==> src/rtl/uart_tx_fifo_pkg.sv <==
// Shared definitions for the UART transmit buffer: byte width, default
// post-reset hold-off and the launch sequencer state encoding.
package uart_tx_fifo_pkg;

    localparam int BYTE_W               = 8;
    localparam int DEFAULT_GUARD_CYCLES = 12500;

    typedef enum logic [1:0] {
        ST_GUARD = 2'd0,
        ST_IDLE  = 2'd1,
        ST_WAIT  = 2'd2
    } tx_state_e;

endpackage

==> src/rtl/uart_tx_fifo_sync_fifo.sv <==
// Single-clock FIFO with registered occupancy, full and empty flags.
// The write side sees the full flag from before any same-cycle pop, so a
// write while full is refused even if a pop frees a slot on the same edge.
module uart_tx_fifo_sync_fifo
    import uart_tx_fifo_pkg::*;
#(
    parameter  int DEPTH = 16,
    parameter  int WIDTH = BYTE_W,
    localparam int AW    = $clog2(DEPTH)
) (
    input  logic             clk,
    input  logic             rst_n,
    input  logic [WIDTH-1:0] wr_data,
    input  logic             wr_en,
    input  logic             rd_en,
    output logic [WIDTH-1:0] rd_data,
    output logic             full,
    output logic             empty,
    output logic [AW:0]      count
);

    localparam int CW = AW + 1;

    logic [WIDTH-1:0] mem [DEPTH];
    logic [AW-1:0]    wr_ptr_q, wr_ptr_d;
    logic [AW-1:0]    rd_ptr_q, rd_ptr_d;
    logic [CW-1:0]    count_q, count_d;
    logic             full_q, full_d;
    logic             empty_q, empty_d;
    logic             push;
    logic             pop;

    assign push = wr_en && !full_q;
    assign pop  = rd_en && !empty_q;

    // Next pointers, occupancy and flags for the state after this edge.
    always_comb begin
        // NOTE: every signal gets a default first so no path leaves it unassigned (no latch).
        wr_ptr_d = wr_ptr_q;
        rd_ptr_d = rd_ptr_q;
        count_d  = count_q;
        if (push) begin
            wr_ptr_d = wr_ptr_q + AW'(1);
        end
        if (pop) begin
            rd_ptr_d = rd_ptr_q + AW'(1);
        end
        unique case ({push, pop})
            2'b10:   count_d = count_q + CW'(1);
            2'b01:   count_d = count_q - CW'(1);
            default: count_d = count_q;
        endcase
        full_d  = (count_d == CW'(DEPTH));
        empty_d = (count_d == '0);
    end

    // Pointer, occupancy and flag registers.
    always_ff @(posedge clk or negedge rst_n) begin
        // NOTE: non-blocking assignments so every flop samples pre-edge values.
        if (!rst_n) begin
            wr_ptr_q <= '0;
            rd_ptr_q <= '0;
            count_q  <= '0;
            full_q   <= 1'b0;
            empty_q  <= 1'b1;
        end else begin
            wr_ptr_q <= wr_ptr_d;
            rd_ptr_q <= rd_ptr_d;
            count_q  <= count_d;
            full_q   <= full_d;
            empty_q  <= empty_d;
        end
    end

    // Storage write port.
    always_ff @(posedge clk) begin
        // NOTE: storage is deliberately not reset; pointers and count define validity.
        if (push) begin
            mem[wr_ptr_q] <= wr_data;
        end
    end

    assign rd_data = mem[rd_ptr_q];
    assign full    = full_q;
    assign empty   = empty_q;
    assign count   = count_q;

endmodule

==> src/rtl/uart_tx_fifo.sv <==
// Byte buffer and launch sequencer in front of the 8N1 transmitter.
// After reset it holds off for GUARD_CYCLES so an in-flight frame in the
// (unreset) transmitter can finish, then launches one byte per txdone.
module uart_tx_fifo
    import uart_tx_fifo_pkg::*;
#(
    parameter  int DEPTH        = 16,
    parameter  int GUARD_CYCLES = DEFAULT_GUARD_CYCLES,
    localparam int AW           = $clog2(DEPTH)
) (
    input  logic        clk,
    input  logic        rst_n,
    input  logic [7:0]  wr_data,
    input  logic        wr_en,
    output logic        full,
    output logic        empty,
    output logic [AW:0] count,
    output logic        overflow,
    input  logic        clear_ovf,
    output logic [7:0]  txbyte,
    output logic        senddata,
    input  logic        txdone,
    output logic        busy
);

    localparam int GCW = $clog2(GUARD_CYCLES + 1);

    tx_state_e        state_q, state_d;
    logic [GCW-1:0]   guard_cnt_q, guard_cnt_d;
    logic [BYTE_W-1:0] txbyte_q, txbyte_d;
    logic             senddata_q, senddata_d;
    logic             overflow_q, overflow_d;
    logic             pop;
    logic [BYTE_W-1:0] fifo_rd_data;
    logic             fifo_full;
    logic             fifo_empty;

    uart_tx_fifo_sync_fifo #(
        .DEPTH (DEPTH),
        .WIDTH (BYTE_W)
    ) u_fifo (
        .clk     (clk),
        .rst_n   (rst_n),
        .wr_data (wr_data),
        .wr_en   (wr_en),
        .rd_en   (pop),
        .rd_data (fifo_rd_data),
        .full    (fifo_full),
        .empty   (fifo_empty),
        .count   (count)
    );

    // Launch sequencer: hold-off, launch head byte when idle, wait for txdone.
    always_comb begin
        state_d     = state_q;
        guard_cnt_d = guard_cnt_q;
        txbyte_d    = txbyte_q;
        senddata_d  = 1'b0;
        pop         = 1'b0;
        unique case (state_q)
            ST_GUARD: begin
                if (guard_cnt_q == GCW'(GUARD_CYCLES - 1)) begin
                    state_d = ST_IDLE;
                end else begin
                    guard_cnt_d = guard_cnt_q + GCW'(1);
                end
            end
            ST_IDLE: begin
                if (!fifo_empty) begin
                    txbyte_d   = fifo_rd_data;
                    senddata_d = 1'b1;
                    pop        = 1'b1;
                    state_d    = ST_WAIT;
                end
            end
            ST_WAIT: begin
                if (txdone) begin
                    state_d = ST_IDLE;
                end
            end
            default: state_d = ST_GUARD;
        endcase
    end

    // Sticky drop flag; a drop on the same edge as a clear wins.
    always_comb begin
        overflow_d = overflow_q;
        if (wr_en && fifo_full) begin
            overflow_d = 1'b1;
        end else if (clear_ovf) begin
            overflow_d = 1'b0;
        end
    end

    // Sequencer, launch outputs and overflow registers.
    always_ff @(posedge clk or negedge rst_n) begin
        if (!rst_n) begin
            state_q     <= ST_GUARD;
            guard_cnt_q <= '0;
            txbyte_q    <= '0;
            senddata_q  <= 1'b0;
            overflow_q  <= 1'b0;
        end else begin
            state_q     <= state_d;
            guard_cnt_q <= guard_cnt_d;
            txbyte_q    <= txbyte_d;
            senddata_q  <= senddata_d;
            overflow_q  <= overflow_d;
        end
    end

    assign full     = fifo_full;
    assign empty    = fifo_empty;
    assign overflow = overflow_q;
    assign txbyte   = txbyte_q;
    assign senddata = senddata_q;
    assign busy     = (state_q != ST_IDLE) || !fifo_empty;

endmodule

==> config.mk <==
export PLATFORM = ihp-sg13g2
export DESIGN_NAME = uart_tx_fifo
export DESIGN_NICKNAME = d
export VERILOG_FILES = /design/src/rtl/uart_tx_fifo_pkg.sv /design/src/rtl/uart_tx_fifo_sync_fifo.sv /design/src/rtl/uart_tx_fifo.sv
export SDC_FILE = /design/constraint.sdc
export NUM_CORES = 1
export LEC_CHECK = 0
export BUFFER_PORTS_ARGS = -buffer_cell sg13g2_buf_2
export CAP_MARGIN = 25
export CORE_ASPECT_RATIO = 1.2
export CORE_MARGIN = 20
export CORE_UTILIZATION = 50
export CTS_BUF_LIST = sg13g2_buf_8
export CTS_CLUSTER_DIAMETER = 50
export DETAILED_ROUTE_END_ITERATION = 6
export PLACE_DENSITY = 0.8
export SLEW_MARGIN = 20
export SYNTH_ARGS = -nofsm -noshare
export SYNTH_HDL_FRONTEND = slang
export SYNTH_HIERARCHICAL = 1
export SYNTH_SLANG_ARGS = --single-unit
==> constraint.sdc <==
create_clock -name clk -period 3.16 [get_ports clk]
set_input_delay 0.158 -clock clk [delete_from_list [all_inputs] [get_ports clk]]
set_output_delay 0.158 -clock clk [all_outputs]
set_load 0.03 [all_outputs]
==> results of run 1 <==
sequential cells by signal, indices dropped and copies added, names as in the netlist:
signal           count
u_fifo/mem         128
guard_cnt_q         14
txbyte               8
u_fifo/count         5
u_fifo/full          1
state_q              2
u_fifo/wr_ptr_q      4
u_fifo/empty         1
senddata             1
u_fifo/rd_ptr_q      4
overflow             1
cells in the mapped netlist (all sizes together):
library cell / count / share of area [%]
a22oi: 9 / 0.68
or2: 4 / 0.25
nor2: 26 / 1.4
buf: 53 / 4.0
nor4: 4 / 0.46
xnor2: 20 / 2.0
nor2b: 9 / 0.59
nand2: 17 / 0.86
nand4: 3 / 0.23
and4: 1 / 0.10
xor2: 4 / 0.40
nand3b: 1 / 0.089
mux4: 23 / 6.1
nor3: 10 / 0.63
and3: 4 / 0.35
and2: 5 / 0.32
inv: 9 / 0.34
mux2: 149 / 19
a221oi: 2 / 0.20
dfrbpq: 169 / 58
a21oi: 12 / 0.76
tiehi: 1 / 0.051
o21ai: 26 / 1.6
nand3: 11 / 0.70
nand2b: 20 / 1.3
routing by layer:
metal | track usage, % | up-vias
Metal3 | 11.45 | 172
Metal2 | 20.51 | 2424
Metal4 | 0.5572 | 2
Metal1 | - | 2531
Metal5 | 0 | -
through the flow:
stage / total power (µW) / hold slack [ns] / cells
finish: 8510 / 0.06478 / 799
global route: 8853 / 0.04469 / 799
CTS: 8518 / 0.04430 / 799
detailed placement: 6714 / 0.2867 / 741
global placement: 6599 / 0.2791 / 741
floorplan: 6204 / 0.2550 / 719
final timing paths:
| kind | start | endpoint | slack [ns] | cells after the start |
|---|---|---|---|---|
| worst max-delay path | u_fifo/rd_ptr_q[0] | txbyte[2] | 1.38 | 8 |
| worst max register to register | u_fifo/rd_ptr_q[0] | txbyte[2] | 1.38 | 8 |
| max in group asynchronous | rst_n | u_fifo/rd_ptr_q[1] | 2.38 | 4 |
| min in group asynchronous | rst_n | u_fifo/full | 0.08 | 1 |
| worst min-delay path | txdone | state_q[1] | 0.06 | 3 |
| worst min register to register | guard_cnt_q[5] | guard_cnt_q[5] | 0.29 | 1 |
area by class of cell:
class	instances	area [µm²]	share of cell area, %
clock buffer	49	1156	7.007
clock inverter	9	48.99	0.2970
inverter	9	48.99	0.2970
multi-input combinational	360	5434	32.94
sequential	169	8279	50.19
tie	128	929.0	5.632
timing repair buffer	75	598.8	3.630
critical path, stage by stage (launching register included):
cell and delay (ns):
dfrbpq_1 0.22, buf_1 0.20, buf_1 0.29, buf_1 0.22
o21ai_1 0.10, a221oi_1 0.28, o21ai_1 0.14, nand2_1 0.09
mux2_1 0.11
power by group through the flow:
stage / logic, µW / clock network (µW) / registers (µW)
detailed placement: 2070 / 0 / 4640
CTS: 2090 / 1800 / 4620
global placement: 2010 / 0 / 4590
finish: 2090 / 1790 / 4620
floorplan: 1660 / 0 / 4540
global route: 2250 / 1900 / 4700
kinds of logic (layout without fill, tap and decap cells):
| logic type | after synthesis | count (layout) | share of synthesized area (%) |
|---|---|---|---|
| DFF | 169 | 169 | 57.72 |
| buffers and inverters | 62 | 142 | 4.339 |
| muxes | 172 | 172 | 24.96 |
| xor gates and xnor gates | 24 | 24 | 2.429 |
| and+or+nand+nor | 115 | 115 | 7.211 |
| other | 1 | 128 | 0.05060 |
| AOI/OAI and AO/OA | 49 | 49 | 3.287 |
==> flow_summary.ini, run 1 <==
[status]
status = finished, violations left
failed_checks = max-fanout violations

[cts]
postCtsHoldBufs = 0
clk_path_buf_depth = 3
clock_latency_ns = 0.31
cts_tree = built
cts-resized-gates = 0
root_buffer = buf_8
clk_pin_slew_ns = 0.03
cts_buffers = 49
htreeDepth = 5
cts_setup_buffers = 0
cts.sinks = 169

[place]
io_buffers = 30
place_ws_ns = 1.367
hpwl_um = 17960
placedInstanceArea_um2 = 15290
gp_congestion = 0.5026

[detailed_routing]
ant_nets = 0
metal3_length_um = 10550
wl_metal2_um = 13420
via_count = 5129
drt_pass1_iterations = 4
wire_per_inst_um = 31.65
drc_errors = 0
top_layer = Metal5
wl_um = 25290
route.metal4.wl_um = 1314
via_per_inst = 6.419
drt_iter0_markers = 261

[finish]
n_fill_cell = 1340
final_common_cell = dfrbpq_1
area_delta_synth_final_pct = 15.00
antenna_cells = 0
fin_nets = 805
postLayoutCoreUtil_pct = 59.00
drive_gt1_share_pct = 10.51
mostFrequentLayoutCells = 169 x dfrbpq_1, 149 x mux2_1, 128 x tiehi
design_area_um2 = 16490

[sta]
final-max-slew-violation-count = 0
finClkSkew_ns = 0.01094
min_period_ns = 1.776
drv_fanout = 1
setup_violations = 0
tns_ns = 0
max-slew-margin-rel_pct = 61.67
worst_pin_slew_ns = 0.9612
rsz0062_at_grt = false
timing_hold_violations_final = 0
fmax_mhz = 563.2
setup_slack_ns = 1.384
min_period_over_period_pct = 56.19

[critical_path]
critPathCaptureType = flip-flop
critPathRequiredTime_ns = 3.36
critPathLaunchType = flip-flop
worstPathArrival_ns = 1.97
critical_path_class = flip-flop to flip-flop
crit_path_max_fanout = 8

[pwr]
power_frac_clock_pct = 21.1
pwr-share-comb_pct = 24.6
intPower_uw = 6549
sw_frac_of_total_pct = 23.04
vdd_drop_max_v = 0.003339
power_switching_uw = 1961
p_seq_share_pct = 54.3
p_leak_uw = 0.8323
power.density_nw_per_um2 = 515.9

[floorplanning]
core_area_um2 = 27960
tap-cell-count = 0
rows = 48
dieHeight_um = 225.5
start_util_pct = 51.30
die_w_um = 194.6
io_pins = 31
dieArea_um2 = 43890

[grt]
grt-ovfl-total = 0
track_usage_pct = 7.843
grt_pass1_wl_um = 38930
grt_pass1_vias = 5351
antenna_found_initial = 0
grt_max_degree = 17

[yosys]
syn_inst = 592
synth_cell_types = 31
synth-seq-area-share_pct = 57.72
synth-warning-count = 4
avgSynthCellArea_um2 = 24.23
synth_area_um2 = 14340
synth-seq-cells = 169

[job]
maxCapViolCount = 0

[hold_path]
hp-class = input pin to flip-flop
(Power assumes the default switching activity.)
==> inputs of run 2 (changes only) <==
- ABC_AREA: not set -> 1
- PLACE_DENSITY: 0.8 -> 0.83
- clock period: 3.16 -> 1.53 ns (I/O delays scaled with it)
==> flow_summary.ini, run 2 <==
[status]
failed_checks = max-fanout violations
status = finished, violations left

[sta]
setup_slack_ns = 0.1299
drv_fanout = 1
fmax_mhz = 714.3
min_period_ns = 1.400
timing_hold_violations_final = 0
finClkSkew_ns = 0.007710
tns_ns = 0
setup_violations = 0
final-max-slew-violation-count = 0
max-slew-margin-rel_pct = 87.85
rsz0062_at_grt = false
worst_pin_slew_ns = 0.3046
min_period_over_period_pct = 91.51

[yosys]
synth-warning-count = 4
synth-seq-cells = 169
syn_inst = 866
synth-seq-area-share_pct = 57.47
synth_area_um2 = 14410
avgSynthCellArea_um2 = 16.64
synth.area.top_cells = dfrbpq_1 57%, o21ai_1 10%, nand2_1 9.3%
yosysTopAreaCell = dfrbpq_1
synth_flop_cell = dfrbpq_1
synthTopCellsByCount = 184 x nand2_1, 169 x dfrbpq_1, 163 x o21ai_1
synth_most_common_cell = nand2_1
synth_cell_types = 30
yosysTopAreaCellShare_pct = 57.47

[floorplanning]
die_w_um = 195.0
dieArea_um2 = 44050
start_util_pct = 51.37
io_pins = 31
core_area_um2 = 28040
rows = 48
tap-cell-count = 0
dieHeight_um = 225.9

[detailed_routing]
ant_nets = 0
drc_errors = 0
wire_per_inst_um = 24.16
drt_iter0_markers = 348
via_per_inst = 5.919
drt_pass1_iterations = 4
wl_um = 27230
via_count = 6671

[critical_path]
critPathMaxStageDelay_ns = 0.19
crit_buf_inv = 3
crit_family = simple AND/OR/NAND/NOR gates
critPathLaunchType = flip-flop
worstPathArrival_ns = 1.58
critical_path_class = flip-flop to flip-flop
reg2reg_slack_ns = 0.13
crit_chain = inv_1 -> nor3_2 -> nand2_2 -> buf_1 -> nand2_1 -> nand2_2 -> buf_2 -> nor2_1 -> nand2b_1 -> nand2b_1 -> nor2_1 -> nand2_1
crit_path_max_fanout = 6
critPathCaptureType = flip-flop
critPathRequiredTime_ns = 1.71
cp_slowest_cell = dfrbpq_1

[grt]
grt_max_degree = 17
grt_pass1_wl_um = 42650
grt_pass1_vias = 6500
antenna_found_initial = 0
grt-ovfl-total = 0
track_usage_pct = 8.312

[pwr]
power.density_nw_per_um2 = 1035
power_switching_uw = 4980
p_leak_uw = 0.7930
pwr-share-comb_pct = 26.4
power_frac_clock_pct = 20.7
sw_frac_of_total_pct = 28.03
intPower_uw = 12790
vdd_drop_max_v = 0.02641
p_seq_share_pct = 52.9

[cts]
htreeDepth = 5
cts_buffers = 49
cts.sinks = 169
clk_pin_slew_ns = 0.03
cts_setup_buffers = 0
clk_path_buf_depth = 3
cts_tree = built
clock_latency_ns = 0.31
root_buffer = buf_8

[finish]
n_fill_cell = 1386
antenna_cells = 0
largest_reg_flops = 128
regMostFlops = u_fifo/mem
area_delta_synth_final_pct = 19.17
final_common_cell = nand2_1
mostFrequentLayoutCells = 184 x nand2_1, 169 x dfrbpq_1, 163 x o21ai_1
fin_nets = 1133
drive_gt1_share_pct = 11.27

[place]
hpwl_um = 20400
place_ws_ns = 0.08198
io_buffers = 30
gp_congestion = 0.5163

[job]
maxCapViolCount = 0

[hold_path]
hp-class = input pin to flip-flop
==> run 2: final timing paths <==
kind | startpoint | endpoint | cells after the start
max in group asynchronous | rst_n | u_fifo/wr_ptr_q[0] | 3
min | wr_data[5] | u_fifo/mem[5][5] | 3
min in group asynchronous | rst_n | txbyte[5] | 2
min reg2reg | guard_cnt_q[1] | guard_cnt_q[1] | 2
max reg2reg | u_fifo/empty | u_fifo/empty | 12
max | u_fifo/empty | u_fifo/empty | 12
==> run 2: metrics by stage <==
step | utilization (%) | total power [µW] | hold WS (ns) | std cells | cell area (µm²)
after CTS | 61.19 | 17720 | 0.03634 | 1127 | 17160
after global placement | 56.54 | 13780 | 0.2271 | 1063 | 15860
after detailed placement | 56.54 | 14020 | 0.2322 | 1063 | 15860
after floorplan | - | 12450 | 0.1574 | 993 | 15330
after global routing | 61.22 | 18630 | 0.04290 | 1127 | 17170
final | 61.22 | 17770 | 0.04824 | 1127 | 17170
==> run 2: worst min-delay path, cell delays in order <==
cell	delay, ns
buf_2	0.06
inv_1	0.10
o21ai_1	0.09
==> run 2: kinds of logic (layout without fill, tap and decap cells) <==
| kind of cell | Yosys count | in the layout | synth area share [%] |
|---|---|---|---|
| AND/OR/NAND/NOR | 358 | 358 | 20.21 |
| buffers and inverters | 101 | 235 | 5.063 |
| XOR/XNOR | 20 | 20 | 2.015 |
| multiplexers | 11 | 11 | 1.385 |
| AO/OA/AOI/OAI | 206 | 206 | 13.80 |
| flip-flops | 169 | 169 | 57.47 |
| other | 1 | 128 | 0.05038 |
==> run 2: area by class of cell <==
cell class              instances  area [µm²]  area share [%]
clock buffers                  49        1156           6.732
multi-input cells             595        5398           31.44
tie cells                     128       929.0           5.411
flip-flops and latches        169        8279           48.22
inverters                      46       255.8           1.490
repair buffers                131        1101           6.415
clock inverters                 9       48.99          0.2854
==> run 2: power groups by stage <==
| stage | Clock (µW) | Combinational (µW) | Sequential (µW) |
|---|---|---|---|
| 2_1_floorplan | 0 | 3150 | 9300 |
| 3_3_place_gp | 0 | 4410 | 9370 |
| 3_5_place_dp | 0 | 4580 | 9430 |
| 4_1_cts | 3680 | 4640 | 9400 |
| 5_1_grt | 3890 | 5200 | 9540 |
| 6_report | 3670 | 4700 | 9400 |
==> run 2: routing by layer <==
metal,up-vias,track usage [%],wire length (µm)
Metal1,3420,-,-
Metal2,3013,21.91,14580
Metal3,238,12.30,11360
Metal4,0,0.2128,1287
Metal5,-,0,0
==> run 2: what timing repair did <==
item                       in CTS  in global routing
setup endpoints to repair       0                  2
hold buffers                    6                  0
hold endpoints to repair        6                  0
resized for setup               0                  2
==> inputs of run 3 (changes only) <==
- CELL_PAD_IN_SITES_DETAIL_PLACEMENT: not set -> 1
- CELL_PAD_IN_SITES_GLOBAL_PLACEMENT: not set -> 1
- CORE_UTILIZATION: 50 -> 44
- PLACE_DENSITY: 0.83 -> 0.88
==> flow_summary.ini, run 3 (synthesized netlist as in run 2, its figures left out) <==
[detailed_routing]
drt_pass1_iterations = 4
ant_nets = 0
wl_metal2_um = 18090
via_per_inst = 6.053
drc_errors = 0
route.metal4.wl_um = 1563
metal3_length_um = 12130
wire_per_inst_um = 28.05
drt_iter0_markers = 369
wl_um = 31780
via_count = 6858

[cts]
root_buffer = buf_8
htreeDepth = 5
cts_tree = built
clk_pin_slew_ns = 0.03
clock_latency_ns = 0.31
cts.sinks = 169
clk_path_buf_depth = 3
cts_buffers = 49

[sta]
drv_fanout = 1
setup_slack_ns = 0.08401
min_period_ns = 1.446
setup_violations = 0
timing_hold_violations_final = 0
finClkSkew_ns = 0.006917
final-max-slew-violation-count = 0
fmax_mhz = 691.6
min_period_over_period_pct = 94.51
worst_pin_slew_ns = 0.3728
max-slew-margin-rel_pct = 85.13

[critical_path]
critPathCaptureType = flip-flop
endpoint = u_fifo/empty
reg2reg_depth = 13
crit_start = state_q[0]
critPathLaunchType = flip-flop
critPathRequiredTime_ns = 1.71
worstPathArrival_ns = 1.63
reg2reg_slack_ns = 0.08
rr_startpoint = state_q[0]
critical_path_class = flip-flop to flip-flop
worst_r2r_endpoint = u_fifo/empty
crit_path_max_fanout = 6

[grt]
grt_max_degree = 17
use_metal4_pct = 0.3377
grt_use_metal3_pct = 12.02
grt-ovfl-total = 0
top_usage_layer = Metal2
track_usage_pct = 8.668
antenna_found_initial = 0
grt_pass1_vias = 6978
metal2_usage_pct = 23.56
grt_pass1_wl_um = 49190

[status]
status = finished, violations left
failed_checks = max-fanout violations

[finish]
seq_area_um2 = 8279
drive_gt1_share_pct = 12.09
final_common_cell = nand2_1
n_fill_cell = 2185
fin_nets = 1139
fin_cells = 1133
mostFrequentLayoutCells = 184 x nand2_1, 169 x dfrbpq_1, 163 x o21ai_1
area_delta_synth_final_pct = 20.02
multi_input_area_um2 = 5398
largest_reg_flops = 128
regMostFlops = u_fifo/mem
antenna_cells = 0

[floorplanning]
io_pins = 31
rows = 51
core_area_um2 = 31740
die_w_um = 205.2
start_util_pct = 45.39
dieHeight_um = 238.2
tap-cell-count = 0
dieArea_um2 = 48880

[pwr]
vdd_drop_max_v = 0.009504
p_leak_uw = 0.8736
power.density_nw_per_um2 = 1049

[place]
place_ws_ns = 0.03588
hpwl_um = 22990
dp.cells = 1067
io_buffers = 30
gp_congestion = 0.4819

[hold_path]
hp-class = input pin to asynchronous set/reset pin

[job]
maxCapViolCount = 0
-- run 3: cell count changes in the layout (fill, tap and decap cells not counted), sizes merged --
cell and change:
buf +8, dlygate4sd3 -2
-- run 3: layer usage --
metal	part of all wire, %	vias up
Metal2	57	3188
Metal1	-	3442
Metal5	0	-
Metal4	4.9	0
Metal3	38	228
-- run 3: area by class of cell --
cell class	instances	share of cell area, %
tie	128	5.373
clock buffer	49	6.684
sequential	169	47.88
inverter	46	1.490
clock inverter	9	0.2833
timing repair buffer	137	7.072
multi-input combinational	595	31.22
-- run 3: how the worst min path moves through the flow --
stage	startpoint	endpoint	slack (ns)
2_1_floorplan	clear_ovf	overflow	0.16
3_5_place_dp	clear_ovf	overflow	0.24
5_1_grt	rst_n	u_fifo/rd_ptr_q[2]	0.008
6_report	rst_n	u_fifo/rd_ptr_q[2]	0.02
4_1_cts	rst_n	senddata	0.008
3_3_place_gp	clear_ovf	overflow	0.23
-- run 3: power breakdown --
part / total (µW) / internal (µW) / switching (µW)
combinational: 5030 / 1930 / 3100
clock: 3710 / 2360 / 1350
sequential: 9400 / 8620 / 774
-- run 3: per-stage QoR --
step	utilization, %	power [µW]	hold slack, ns	TNS, ns	area, µm²
after floorplan	-	12450	0.1574	0	15330
after global placement	50.35	14020	0.2318	0	15980
after detailed placement	50.35	14290	0.2351	0	15980
after CTS	54.35	18110	0.007965	0	17250
after global routing	54.48	19050	0.008205	-0.04168	17290
final	54.48	18140	0.02040	0	17290
-- run 3: worst max-delay path, stage by stage, from the launching register on --
cell	delay (ns)
dfrbpq_1	0.20
inv_2	0.06
nor3_2	0.11
nand2_2	0.12
inv_2	0.05
nand2_2	0.11
xnor2_1	0.18
nor2_2	0.08
nand2_2	0.07
nand2_2	0.04
nand2_2	0.05
nand2_2	0.04
xnor2_1	0.13
nand2_1	0.08
-- run 3: repair_timing --
action / 4_1_cts / 5_1_grt
endpoints found under the setup margin: 0 / 3
resized for setup: 0 / 3
hold buffers: 4 / 0
endpoints found under the hold margin: 3 / 0
setup buffers: 0 / 4
